==> src/rtl/spi_slave_fifo.sv <==
// SPI slave with TX and RX FIFOs; SPI pins are oversampled and synchronised to clk.
// MSB-first, with the CPOL/CPHA mode chosen by parameter.
module spi_slave_fifo #(
  parameter int unsigned      WIDTH   = 8,
  parameter int unsigned      DEPTH   = 4,
  parameter bit               CPOL    = 1'b0,
  parameter bit               CPHA    = 1'b0,
  parameter logic [WIDTH-1:0] TX_IDLE = '0
) (
  input  logic                   clk,
  input  logic                   rst,
  input  logic                   sclk,
  input  logic                   cs_n,
  input  logic                   mosi,
  output logic                   miso,
  output logic                   miso_oe,
  input  logic [WIDTH-1:0]       tx_data,
  input  logic                   tx_valid,
  output logic                   tx_ready,
  output logic [WIDTH-1:0]       rx_data,
  output logic                   rx_valid,
  input  logic                   rx_ready,
  output logic [$clog2(DEPTH):0] tx_level,
  output logic [$clog2(DEPTH):0] rx_level,
  output logic                   tx_underrun,
  output logic                   rx_overrun
);
  localparam int unsigned   PW        = $clog2(DEPTH);
  localparam int unsigned   CW        = $clog2(WIDTH + 1);
  localparam logic [CW-1:0] BITS_FULL = CW'(WIDTH);
  localparam logic [PW:0]   LVL_FULL  = (PW + 1)'(DEPTH);

  logic sclk_meta, sclk_sync, sclk_prev;
  logic cs_meta, cs_sync, cs_prev;
  logic mosi_meta, mosi_sync;
  logic armed;

  // Synchronisers stay unreset so 'armed' sees the true cs_n level right after rst.
  always_ff @(posedge clk) begin
    sclk_meta <= sclk;
    sclk_sync <= sclk_meta;
    sclk_prev <= sclk_sync;
    cs_meta   <= cs_n;
    cs_sync   <= cs_meta;
    cs_prev   <= cs_sync;
    mosi_meta <= mosi;
    mosi_sync <= mosi_meta;
  end

  // A transaction cut by rst is ignored until cs_n has been seen high again.
  always_ff @(posedge clk) begin
    if (rst) begin
      armed <= 1'b0;
    end else if (cs_sync) begin
      armed <= 1'b1;
    end
  end

  logic          sel, lead_edge, trail_edge, sample_edge, shift_edge, cs_fall, cs_rise;
  logic          word_done, tx_load;
  logic [CW-1:0] bit_cnt;
  logic [WIDTH-1:0] rx_shift, tx_shift;

  assign sel         = armed & ~cs_sync;
  assign lead_edge   = sel & (sclk_sync != CPOL) & (sclk_prev == CPOL);
  assign trail_edge  = sel & (sclk_sync == CPOL) & (sclk_prev != CPOL);
  assign sample_edge = CPHA ? trail_edge : lead_edge;
  assign shift_edge  = CPHA ? lead_edge : trail_edge;
  assign cs_fall     = sel & cs_prev;
  assign cs_rise     = cs_sync & ~cs_prev;
  assign word_done   = (bit_cnt == BITS_FULL);
  // A shift edge sees bit_cnt==0 only at word start (CPHA=1) or just after a finished word (CPHA=0).
  assign tx_load     = (shift_edge & (bit_cnt == '0)) | (~CPHA & cs_fall);

  always_ff @(posedge clk) begin
    if (rst) begin
      bit_cnt  <= '0;
      rx_shift <= '0;
    end else if (cs_rise) begin
      bit_cnt <= '0;
    end else if (sample_edge) begin
      rx_shift <= {rx_shift[WIDTH-2:0], mosi_sync};
      bit_cnt  <= word_done ? CW'(1) : bit_cnt + 1'b1;
    end else if (word_done) begin
      bit_cnt <= '0;
    end
  end

  // TX FIFO
  logic [WIDTH-1:0] tx_mem [DEPTH];
  logic [PW-1:0]    tx_wr_ptr, tx_rd_ptr;
  logic             tx_push, tx_pop, tx_empty;

  assign tx_empty = (tx_level == '0);
  assign tx_ready = (tx_level != LVL_FULL);
  assign tx_push  = tx_valid & tx_ready;
  assign tx_pop   = tx_load & ~tx_empty;

  always_ff @(posedge clk) begin
    if (tx_push) tx_mem[tx_wr_ptr] <= tx_data;
  end

  always_ff @(posedge clk) begin
    if (rst) begin
      tx_wr_ptr <= '0;
      tx_rd_ptr <= '0;
      tx_level  <= '0;
    end else begin
      if (tx_push) tx_wr_ptr <= tx_wr_ptr + 1'b1;
      if (tx_pop)  tx_rd_ptr <= tx_rd_ptr + 1'b1;
      case ({tx_push, tx_pop})
        2'b10:   tx_level <= tx_level + 1'b1;
        2'b01:   tx_level <= tx_level - 1'b1;
        default: tx_level <= tx_level;
      endcase
    end
  end

  always_ff @(posedge clk) begin
    if (rst) begin
      tx_shift    <= '0;
      tx_underrun <= 1'b0;
    end else begin
      tx_underrun <= tx_load & tx_empty;
      if (tx_load) begin
        tx_shift <= tx_empty ? TX_IDLE : tx_mem[tx_rd_ptr];
      end else if (shift_edge) begin
        tx_shift <= {tx_shift[WIDTH-2:0], 1'b0};
      end
    end
  end

  assign miso    = sel & tx_shift[WIDTH-1];
  assign miso_oe = sel;

  // RX FIFO, first-word-fall-through
  logic [WIDTH-1:0] rx_mem [DEPTH];
  logic [PW-1:0]    rx_wr_ptr, rx_rd_ptr;
  logic             rx_pop, rx_wr, rx_full;

  assign rx_full  = (rx_level == LVL_FULL);
  assign rx_valid = (rx_level != '0);
  assign rx_data  = rx_mem[rx_rd_ptr];
  assign rx_pop   = rx_valid & rx_ready;
  // At full a same-cycle pop frees the slot being written.
  assign rx_wr    = word_done & (~rx_full | rx_pop);

  always_ff @(posedge clk) begin
    if (rx_wr) rx_mem[rx_wr_ptr] <= rx_shift;
  end

  always_ff @(posedge clk) begin
    if (rst) begin
      rx_wr_ptr  <= '0;
      rx_rd_ptr  <= '0;
      rx_level   <= '0;
      rx_overrun <= 1'b0;
    end else begin
      rx_overrun <= word_done & rx_full & ~rx_pop;
      if (rx_wr)  rx_wr_ptr <= rx_wr_ptr + 1'b1;
      if (rx_pop) rx_rd_ptr <= rx_rd_ptr + 1'b1;
      case ({rx_wr, rx_pop})
        2'b10:   rx_level <= rx_level + 1'b1;
        2'b01:   rx_level <= rx_level - 1'b1;
        default: rx_level <= rx_level;
      endcase
    end
  end

endmodule

==> config.mk <==
export PLATFORM = asap7
export DESIGN_NAME = spi_slave_fifo
export DESIGN_NICKNAME = d
export VERILOG_FILES = /design/src/rtl/spi_slave_fifo.sv
export SDC_FILE = /design/constraint.sdc
export NUM_CORES = 1
export LEC_CHECK = 0
export BUFFER_PORTS_ARGS = -buffer_cell BUFx2_ASAP7_75t_R
export CORE_UTILIZATION = 40
export CORNER = BC
export DETAILED_ROUTE_END_ITERATION = 16
export GPL_ROUTABILITY_DRIVEN = 0
export PLACE_DENSITY_LB_ADDON = 0.1
export SYNTH_ARGS = -nofsm -noshare
export SYNTH_HDL_FRONTEND = slang
export SYNTH_SLANG_ARGS = --single-unit
==> constraint.sdc <==
# times in ps, capacitances in fF
create_clock -name clk -period 460 [get_ports clk]
set_input_delay 23 -clock clk [delete_from_list [all_inputs] [get_ports clk]]
set_output_delay 23 -clock clk [all_outputs]
set_load 1 [all_outputs]
Yosys cells after proc, flatten, opt, wreduce, memory -nomap -nowiden. Memory sizes are Yosys's and may differ from the RTL's. A register that Yosys moved wholly into a read port is not among the register bits. Index checks and enable logic that the tools add are counted.

Bits in writable memories: 64. Memories kept: 2. Register bits: 45. Bits of input ports: 15. Output and inout port bits: 20.

Memories: rx_mem (words 4, width 8, read ports 1, clocked after memory_dff 1, wr ports 1, line 137) `logic [WIDTH-1:0] rx_mem [DEPTH];`; tx_mem (words 4, width 8, read ports 1, clocked after memory_dff 1, wr ports 1, line 90) `logic [WIDTH-1:0] tx_mem [DEPTH];`.

Muxes and demuxes: 16. Equality and inequality tests: 7. Add/subtract/negate cells: 9. Reduce and logical (&&, ||, !) cells: 9. Bitwise gates (word level): 26.

Operators by type and width (number): 8-bit two-way mux (3); 1-bit AND (16); 4-bit two-way mux (3); 3-bit case mux with 2 select lines (2); 2-bit by 1-bit adder with 2-bit output, second input constant (4); 2-bit two-way mux (4); 1-bit NOT (8); 2-bit nonzero test (4); 3-bit by 1-bit adder with 3-bit output, second input constant (2); 3-bit by 1-bit subtractor with 3-bit output, second input constant (2); 4-bit by 1-bit adder with 4-bit output, second input constant (1); 2-bit by 1-bit equality test with 1-bit output, second input constant (2); 2-bit equality test, second input constant (2); 4-bit equality test, second input constant (1); 4-bit logical NOT (1); 1-bit two-way mux (4); 3-bit equality test, second input constant (1); 3-bit logical NOT (1); 3-bit inequality test, second input constant (1); 3-bit nonzero test (1); 1-bit OR (2); 2-bit AND reduction (1); 2-bit OR reduction (1).

Depth between registers and ports, before layout. Gate-level depths: netlist of the first run.

Depth after elaboration: 9. Mapped depth: 8.

Least setup slack after synthesis of the first run. Ideal clock, no wire load.

Kind: register to register. From: register rx_level[2]. To: memory rx_mem[3][7]. Slack: 271.0 ps. Period minus slack after synthesis: 189.0 ps. Data arrival time: 174.0 ps. Stages on the path, launching flop included: 9. Path through: DFFHQNx1 > INVx3 > AND4x1 > BUFx3 > OR4x1 > BUFx6f > BUFx12f > NAND2x2 > OA21x2.

Cells in the longest elaborated chain, start to end: 6.

Ends and longest elaborated chain: start: declaration (line 24) `output logic [$clog2(DEPTH):0] rx_level,`; start signal: assignment (line 163) `2'b10: rx_level <= rx_level + 1'b1;`; start signal: assignment (line 164) `2'b01: rx_level <= rx_level - 1'b1;`; start signal: assignment (line 165) `default: rx_level <= rx_level;`; 3-bit nonzero test or 3-bit equality test (tied branches) (line 142, 141); 1-bit AND or 1-bit NOT (tied branches) (line 144, 146); 1-bit OR (*) (line 146) `assign rx_wr = word_done & (~rx_full | rx_pop);`; 1-bit AND (*) (line 146); 1-bit two-way mux (*) (line 149) `if (rx_wr) rx_mem[rx_wr_ptr] <= rx_shift;`; 1-bit two-way mux (implied by the code) (*) (line 149); end: declaration (line 137).

Mark *: on every way between the ends. The rest lies on a longest branch, timed or not.

==> results of run 1 <==
==> flip-flops by register name, indices dropped and copies added, names as in the netlist, 2 cells and up, named ones only <==
| name | flops |
|---|---|
| tx_level | 3 |
| tx_shift | 8 |
| rx_mem | 32 |
| bit_cnt | 4 |
| tx_rd_ptr | 2 |
| tx_wr_ptr | 2 |
| tx_mem | 32 |
| rx_level | 3 |
| rx_wr_ptr | 2 |
| rx_shift | 8 |
| rx_rd_ptr | 2 |
==> cell families after synthesis <==
logic type	count (synthesis)	share of synthesized area, %
and+or+nand+nor	177	22.2
AOI/OAI and AO/OA	160	22.8
DFF	113	43.9
buffers and inverters	105	9.57
xor gates and xnor gates	7	1.50
==> metrics by stage <==
stage	util (%)	instance area, sq um
4_1_cts	46.4	85.6
2_1_floorplan	-	75.1
6_report	46.4	85.7
5_1_grt	46.4	85.7
3_5_place_dp	41.4	76.4
3_3_place_gp	41.4	76.4
==> where the power goes <==
part           leakage [nW]  total, mW  switching, mW  internal (mW)
combinational          30.3      0.132         0.0597         0.0718
sequential             18.2      0.466         0.0288          0.437
clock                  6.08      0.542          0.162          0.380
==> cells in the mapped netlist (3+ instances only) <==
master / n
AO21x1: 56
NAND3x1: 3
BUFx4f: 3
BUFx3: 8
AOI221x1: 8
NOR2x1: 36
AND2x2: 11
NAND2x2: 3
OA211x2: 31
OR3x1: 7
XNOR2x2: 3
INVx1: 67
OAI21x1: 14
BUFx6f: 7
BUFx12f: 4
NAND2x1: 70
OR4x1: 9
DFFHQNx1: 113
AND4x2: 3
OR2x2: 5
OA21x2: 45
AND4x1: 10
XOR2x2: 4
BUFx2: 13
AND3x1: 14
==> cell type report <==
class / instances / area share (%)
clock inverter: 3 / 0.255
timing repair buffer: 73 / 6.21
inverter: 70 / 3.64
tap: 100 / 3.40
sequential: 113 / 38.5
clock buffer: 29 / 7.22
multi-input combinational: 344 / 40.8
==> routing by layer <==
| metal | part of all wire (%) | track usage (%) |
|---|---|---|
| M7 | 0 | 0 |
| M4 | 5.5 | 2.34 |
| M3 | 46 | 12.5 |
| M2 | 46 | 16.0 |
| M5 | 2.5 | 2.28 |
| M6 | 0 | 0 |
==> cell usage in the layout (no fill, tap or decap), types with 3 or more instances in the layout <==
master / netlist / layout
OA211x2: 31 / 31
BUFx2: 13 / 76
NAND2x2: 3 / 3
BUFx12: 0 / 5
DFFHQNx1: 113 / 113
AND3x1: 14 / 14
OR4x1: 9 / 9
NAND3x1: 3 / 3
OR2x2: 5 / 5
XNOR2x2: 3 / 3
INVx1: 67 / 67
NAND2x1: 70 / 70
OA21x2: 45 / 45
AND2x2: 11 / 11
AO21x1: 56 / 56
NOR2x1: 36 / 36
AND4x1: 10 / 10
OR3x1: 7 / 7
BUFx24: 0 / 3
INVx3: 1 / 4
XOR2x2: 4 / 4
AOI221x1: 8 / 8
OAI21x1: 14 / 14
AND4x2: 3 / 3
BUFx10: 0 / 16
==> worst paths after layout <==
check | end | cells after the start | startpoint
min reg2reg | mosi_sync | 1 | mosi_meta
max reg2reg | rx_mem[3][6] | 5 | bit_cnt[0]
min | tx_mem[2][2] | 4 | tx_data[2]
max | rx_data[5] | 3 | flop
==> critical path: cells and delay by family, from the launching register on <==
family	cells	cell delay, ps
compound gates	2	70
flops	1	109
buf+inv	1	14
==> impl_metrics.py, run 1 <==
metrics = {
    "setup_path": {
        "critical_path.slowest_cell": "DFFHQNx1",
        "path_cells": "OA211x2, AO21x1, BUFx2",
        "critPathLaunchType": "flop",
        "critPathCaptureType": "output port",
        "worst_ep_arrival_time_ps": 264,
        "crit_type": "flop to output port",
        "critical_path.max_stage_delay_ps": 109,
        "crit_fanout": 32,
        "cp.required_ps": 437,
        "reg2reg_slack_ps": 234,
    },
    "outcome": {
        "status": "finished clean",
    },
    "clocking": {
        "cts_resized": 0,
        "h-tree-depth": 4,
        "cts_buffer_depth": 2,
        "cts_hold_buf": 38,
        "clk_latency_ps": 60,
        "tritoncts": "done",
        "cts_setup_buffers": 0,
        "root_buffer": "BUFx4",
        "cts_buffers": 17,
        "clkTransAtPathRegs_ps": 11,
        "clock_sinks": 113,
    },
    "place": {
        "io_buffers": 34,
        "dpl_worst_slack_ps": 232,
        "hpwl_um": 863,
        "dp_cells": 661,
    },
    "routing": {
        "wire_per_inst_um": 1.78,
        "vias": 4812,
        "dr_wl_m3_um": 599,
        "route.m4.wl_um": 72,
        "firstDrtPassIters": 3,
        "wl_m2_um": 598,
        "drc_errors": 0,
        "routed_wirelength_um": 1300,
        "drt_iter0_drc": 129,
        "ant_nets": 0,
        "via_per_inst": 6.57,
    },
    "grt": {
        "grt_pass1_wl_um": 2150,
        "grt_max_degree": 33,
        "grt_overflow": 0,
        "grtUsageTotal_pct": 6.77,
        "grt_pass1_vias": 4658,
    },
    "min_path": {
        "hold_path_class": "primary input to flop",
    },
    "finish": {
        "num-fill-cells": 932,
        "fin_cells": 732,
        "final_layout_size_suffix_gt1_share_pct": 34.7,
        "ff_latch_area_sq_um": 33.0,
        "diodes": 0,
        "final_nets": 634,
        "multiInputGateArea_sq_um": 34.9,
        "syn2layout_area_growth_pct": 14.1,
    },
    "timing": {
        "relSlewSlack_pct": 35.2,
        "hold_viol": 0,
        "slew_viol_final": 0,
        "min_period_over_period_pct": 62.5,
        "setup_viol": 0,
        "timing.fmax_mhz": 3480,
        "worstMarginPinSlew_ps": 207,
        "rsz0062_at_grt": "false",
        "worst_slack_ps": 173,
        "period_needed_ps": 287,
        "clock_skew_ps": 3.23,
        "whs_ps": 4.25,
        "finalSetupTns_ps": 0,
    },
    "floorplan": {
        "row_count": 50,
        "start_util_pct": 40.7,
        "core_sq_um": 184,
        "die_h_um": 15.7,
        "ios": 35,
        "dieArea_sq_um": 247,
        "die_x_um": 15.7,
    },
    "yosys": {
        "syn_nets": 577,
        "synth_ff_type": "DFFHQNx1",
        "synthArstFlopShare_pct": 0,
        "synth_top_cell_by_area": "DFFHQNx1",
        "synth_warnings": 1,
        "synth_area_leaders": "DFFHQNx1 (44%), NAND2x1 (8.2%), AO21x1 (6.5%)",
        "synth_seq_area_share_pct": 43.9,
        "avgSynthCellArea_sq_um": 0.134,
        "synthesis.area_sq_um": 75.1,
        "synth.distinct_cells": 38,
        "ys_ff_latch": 113,
        "synth_cells": 562,
        "synth_top_area_share_pct": 43.9,
    },
    "job": {
        "cap_viol_max_count": 0,
    },
    "power_and_ir_drop": {
        "power_mw": 1.14,
        "leakagePower_nw": 54.6,
        "power.density_mw_per_mm2": 13300,
        "peakVddDrop_v": 0.00383,
    },
}
Power figures use the tool's default switching activity.
==> run 2: changes to the inputs <==
==> constraint.sdc (replaced) <==
# times in ps, capacitances in fF
create_clock -name clk -period 230 [get_ports clk]
set_input_delay 11.5 -clock clk [delete_from_list [all_inputs] [get_ports clk]]
set_output_delay 11.5 -clock clk [all_outputs]
set_load 1 [all_outputs]
==> run 2 against run 1 <==
  * Global-route usage about the same
  * Clock power rose by 97%
  * Sequential share of layout area fell by 1.2 points
  * Die area unchanged
  * Flip-flop and latch count unchanged
  * Largest cell class unchanged
  * Non-clock buffer count up 35
  * Hold slack worse by 0.97 ps
  * Worst setup slack worse by 160 ps
  * Combinational power is 120% higher
  * Critical endpoint is now rx_data[6]
==> impl_metrics.py, run 2 (synthesis gave the netlist of run 1 again) <==
metrics = {
    "timing": {
        "worst_slack_ps": 11.8,
        "finalSetupTns_ps": 0,
        "rsz0062_at_grt": "false",
        "worstMarginPinSlew_ps": 70.0,
        "relSlewSlack_pct": 78.1,
        "slew_viol_final": 0,
        "hold_viol": 0,
        "setup_viol": 0,
        "timing.fmax_mhz": 4580,
        "period_needed_ps": 218,
        "min_period_over_period_pct": 94.9,
        "clock_skew_ps": 4.60,
    },
    "clocking": {
        "clkTransAtPathRegs_ps": 11,
        "root_buffer": "BUFx4",
        "cts_buffer_depth": 2,
        "h-tree-depth": 4,
        "clk_latency_ps": 62,
        "cts_setup_buffers": 0,
        "cts_buffers": 17,
        "tritoncts": "done",
        "clock_sinks": 113,
    },
    "routing": {
        "ant_nets": 0,
        "via_per_inst": 6.47,
        "drc_errors": 0,
        "routed_wirelength_um": 1300,
        "firstDrtPassIters": 4,
        "vias": 4959,
        "drt_iter0_drc": 115,
        "wire_per_inst_um": 1.69,
    },
    "grt": {
        "grt_busiest_layer": "M2",
        "grt_util_m4_pct": 2.66,
        "grt_max_degree": 33,
        "grtUsageTotal_pct": 6.73,
        "grt_pass1_wl_um": 2150,
        "grt.m2_usage_pct": 16.3,
        "grt_pass1_vias": 4661,
        "grt_overflow": 0,
        "gr-usage-m3_pct": 12.3,
    },
    "finish": {
        "diodes": 0,
        "top_regs": "rx_mem (32), tx_mem (32)",
        "num-fill-cells": 936,
        "final_layout_size_suffix_gt1_share_pct": 38.1,
        "multiInputGateArea_sq_um": 34.9,
        "syn2layout_area_growth_pct": 17.8,
        "final_common_cell": "DFFHQNx1",
        "utilization_pct": 48.0,
        "final_nets": 669,
        "ff_latch_area_sq_um": 33.0,
        "final_cell_mix": "DFFHQNx1 (113), BUFx2 (93), NAND2x1 (70)",
        "fin_cells": 767,
    },
    "outcome": {
        "status": "finished clean",
    },
    "setup_path": {
        "cp_top_family": "compound AO/OA/AOI/OAI gates",
        "critPathCaptureType": "output port",
        "crit_fanout": 32,
        "reg2reg_slack_ps": 17,
        "cp_num_buf_inv": 2,
        "cp.required_ps": 219,
        "worst_ep_arrival_time_ps": 207,
        "crit_cells": 5,
        "critPathLaunchType": "flop",
        "critical_path.slowest_cell": "DFFHQNx1",
        "reg2reg_depth": 7,
        "crit_type": "flop to output port",
        "path_cells": "BUFx4f, NAND2x1, OA211x2, AO21x1, BUFx2",
        "critical_path.max_stage_delay_ps": 38,
    },
    "power_and_ir_drop": {
        "power_mw": 2.29,
        "leakagePower_nw": 57.7,
        "power.internal_mw": 1.78,
        "peakVddDrop_v": 0.00774,
        "power_frac_clock_pct": 46.8,
        "comb_power_share_pct": 12.6,
        "power.density_mw_per_mm2": 25900,
        "switching_power_uw": 506,
        "swShare_pct": 22.1,
        "power.share.sequential_pct": 40.6,
    },
    "place": {
        "io_buffers": 34,
        "dp_cells": 678,
        "dpl_worst_slack_ps": 27.5,
        "hpwl_um": 880,
    },
    "floorplan": {
        "ios": 35,
        "die_x_um": 15.7,
        "die_h_um": 15.7,
        "start_util_pct": 40.7,
        "row_count": 50,
        "dieArea_sq_um": 247,
        "core_sq_um": 184,
    },
    "min_path": {
        "hold_path_class": "primary input to flop",
        "holdPathStages": 5,
    },
    "job": {
        "cap_viol_max_count": 0,
    },
}
run 2: cell types whose count changed in the layout (fill, tap and decap cells not counted), sizes merged:
cell,change
BUF,+35
run 2: tightest hold or removal path, delay by kind of cell:
kind            cells  cell delay, ps
buf+inv             4              48
compound gates      1              16
run 2: worst paths after layout:
path	start	to
worst max-delay path	flop	rx_data[6]
worst min-delay path	tx_data[7]	tx_mem[2][7]
worst max register to register	tx_level[0]	tx_mem[2][4]
worst min register to register	mosi_meta	mosi_sync
run 2: final cells by class:
cell class	count	share of cell area, %
multi-input cells	344	39.5
clock buffers	29	6.91
repair buffers	108	9.28
clock inverters	3	0.247
flip-flops and latches	113	37.2
inverters	70	3.53
well taps	100	3.30
run 2: what timing repair did:
action	in CTS	in global routing
gates resized for setup	0	2
hold endpoints to repair	49	1
hold buffers	56	1
setup endpoints to repair	0	4
run 2: power by group through the flow:
stage,clock [mW],sequential (mW),combinational [mW]
after CTS,1.08,0.931,0.288
after floorplan,0,0.944,0.228
after detailed placement,0,0.952,0.251
after global routing,1.11,0.934,0.303
after global placement,0,0.951,0.249
final,1.07,0.930,0.288
run 2: stage by stage:
stage	cell area [sq um]	hold slack [ps]
floorplan	75.1	2.30
global placement	78.0	13.3
detailed placement	78.0	13.3
CTS	88.4	0.991
global route	88.5	0.569
finish	88.5	3.28
run 2: metal layers:
metal,vias to the layer above,routed length (um)
M7,-,0
M6,0,0
M5,0,23
M4,37,82
M3,151,587
M2,2708,603
M1,2063,-
==> run 3: changes to the inputs <==
--- a/config.mk
+++ b/config.mk
@@ -6,7 +6,8 @@
 export NUM_CORES = 1
 export LEC_CHECK = 0
 export BUFFER_PORTS_ARGS = -buffer_cell BUFx2_ASAP7_75t_R
-export CORE_UTILIZATION = 40
+export CAP_MARGIN = 20
+export CORE_UTILIZATION = 55
 export CORNER = BC
 export DETAILED_ROUTE_END_ITERATION = 16
 export GPL_ROUTABILITY_DRIVEN = 0
==> run 3 against run 2 <==
  * Cell count fell by 2.1%
  * Maximum frequency fell by 2.0%
  * Cell area fell by 1.8%
  * Clock power fell by 19%
  * Combinational power barely moved
  * Via count rose by 0.52%
  * Routed wire length fell by 3.5%
  * Clock skew fell by 1.5 ps
  * First-iteration DRC count fell by 31%
  * Global-route usage rose by 1.9 points
==> impl_metrics.py, run 3 (synthesis gave the netlist of run 1 again) <==
metrics = {
    "setup_path": {
        "timing.rr.start": "tx_level[1]",
        "critical_path.slowest_cell": "DFFHQNx1",
        "reg2reg_depth": 7,
        "timing.rr.end": "tx_mem[1][1]",
        "critPathLaunchType": "flop",
        "path_cells": "BUFx4, NAND2x1, OA211x2, AO21x1, BUFx2",
        "critical_path.max_stage_delay_ps": 35,
        "crit_type": "flop to output port",
        "critPathCaptureType": "output port",
        "cp_top_family": "buffers and inverters",
        "cp_num_buf_inv": 2,
        "cp.required_ps": 219,
        "crit_fanout": 32,
        "reg2reg_slack_ps": 18,
        "worst_ep_arrival_time_ps": 211,
    },
    "timing": {
        "setup_viol": 0,
        "timing.fmax_mhz": 4490,
        "rsz0062_at_grt": "false",
        "clock_skew_ps": 3.08,
        "period_needed_ps": 223,
        "relSlewSlack_pct": 76.7,
        "worstMarginPinSlew_ps": 74.6,
        "slew_viol_final": 0,
        "finalSetupTns_ps": 0,
        "min_period_over_period_pct": 96.8,
        "hold_viol": 0,
    },
    "power_and_ir_drop": {
        "power.density_mw_per_mm2": 24000,
        "leakagePower_nw": 56.5,
        "peakVddDrop_v": 0.0112,
        "power_mw": 2.08,
    },
    "floorplan": {
        "start_util_pct": 57.0,
        "die_x_um": 13.7,
        "ios": 35,
        "core_sq_um": 132,
        "die_h_um": 13.7,
        "row_count": 42,
        "dieArea_sq_um": 187,
    },
    "finish": {
        "diodes": 0,
        "final_nets": 671,
        "final_common_cell": "DFFHQNx1",
        "final_layout_size_suffix_gt1_share_pct": 38.2,
        "utilization_pct": 66.0,
        "final_cell_mix": "DFFHQNx1 (112), BUFx2 (94), NAND2x1 (70)",
        "syn2layout_area_growth_pct": 15.7,
        "num-fill-cells": 675,
        "top_regs": "rx_mem (32), tx_mem (32)",
    },
    "outcome": {
        "status": "finished clean",
    },
    "clocking": {
        "cts_buffer_depth": 2,
        "clock_sinks": 113,
        "cts_buffers": 17,
        "clk_latency_ps": 61,
        "root_buffer": "BUFx4",
        "h-tree-depth": 4,
        "tritoncts": "done",
        "clkTransAtPathRegs_ps": 10,
    },
    "routing": {
        "via_per_inst": 6.64,
        "drt_iter0_drc": 79,
        "drc_errors": 0,
        "routed_wirelength_um": 1250,
        "vias": 4985,
        "wl_m2_um": 552,
        "ant_nets": 0,
        "firstDrtPassIters": 4,
        "dr_wl_m3_um": 580,
        "route.m4.wl_um": 90,
        "wire_per_inst_um": 1.67,
    },
    "grt": {
        "grt_max_degree": 33,
        "grt_overflow": 0,
        "grtUsageTotal_pct": 8.65,
        "grt_pass1_vias": 4767,
        "grt_pass1_wl_um": 2130,
    },
    "min_path": {
        "holdPathStages": 5,
        "worst_hold_path.endpoint": "rx_rd_ptr[0]",
        "hold_start": "rx_ready",
        "hold_path_class": "primary input to flop",
    },
    "place": {
        "io_buffers": 34,
        "hpwl_um": 857,
    },
    "job": {
        "cap_viol_max_count": 0,
    },
}
[run 3: worst max path at each step]
stage               cells past startpoint  slack [ps]   startpoint      endpoint
floorplan                               8          41  rx_level[2]  rx_mem[3][7]
global placement                        6          33   bit_cnt[0]  rx_mem[1][3]
detailed placement                      6          32   bit_cnt[0]  rx_mem[1][6]
CTS                                     5           9         flop    rx_data[6]
global route                            5           1         flop    rx_data[2]
finish                                  5           7         flop    rx_data[7]
[run 3: per-stage QoR]
| stage | instances | area [sq um] | setup slack (ps) | hold slack, ps |
|---|---|---|---|---|
| 2_1_floorplan | 562 | 75.1 | 41.0 | 2.30 |
| 6_report | 751 | 86.9 | 7.41 | 0.933 |
| 3_5_place_dp | 662 | 77.6 | 31.7 | 13.3 |
| 5_1_grt | 751 | 86.9 | 1.13 | 0.496 |
| 4_1_cts | 747 | 86.6 | 9.48 | 0.0687 |
| 3_3_place_gp | 662 | 77.6 | 33.1 | 13.3 |
[run 3: area by class of cell]
| type | instances | area, sq um | area share (%) |
|---|---|---|---|
| tap | 84 | 2.45 | 2.82 |
| clock buffer | 28 | 4.84 | 5.57 |
| inverter | 70 | 3.12 | 3.59 |
| timing repair buffer | 110 | 8.40 | 9.67 |
| multi-input combinational | 344 | 34.9 | 40.2 |
| clock inverter | 2 | 0.146 | 0.168 |
| sequential | 113 | 33.0 | 37.9 |
[run 3: repair_timing]
action,CTS,global route
setup buffers,0,0
endpoints found under the hold margin,49,6
hold buffers,55,4
gates resized for setup,1,1
setup endpoints to repair,4,3
[run 3: worst reg2reg max path, delay by kind of cell, from the launching register on]
family	cells	stage delay (ps)
buffers and inverters	2	41
AOI/OAI and AO/OA	2	48
and+or+nand+nor	3	67
DFF	1	50
[run 3: layer usage]
metal / part of all wire (%) / GRT usage, % / vias up
M7: 0 / 0 / -
M6: 0 / 0 / 0
M5: 2.3 / 2.99 / 0
M4: 7.2 / 3.41 / 34
M3: 46 / 15.9 / 192
M2: 44 / 20.2 / 2694
M1: - / - / 2065
[run 3: report_power, final]
part | leakage [nW] | internal [mW] | total, mW | switching (mW)
Combinational | 33.8 | 0.162 | 0.288 | 0.126
Clock | 4.50 | 0.561 | 0.863 | 0.302
Sequential | 18.2 | 0.875 | 0.930 | 0.0559
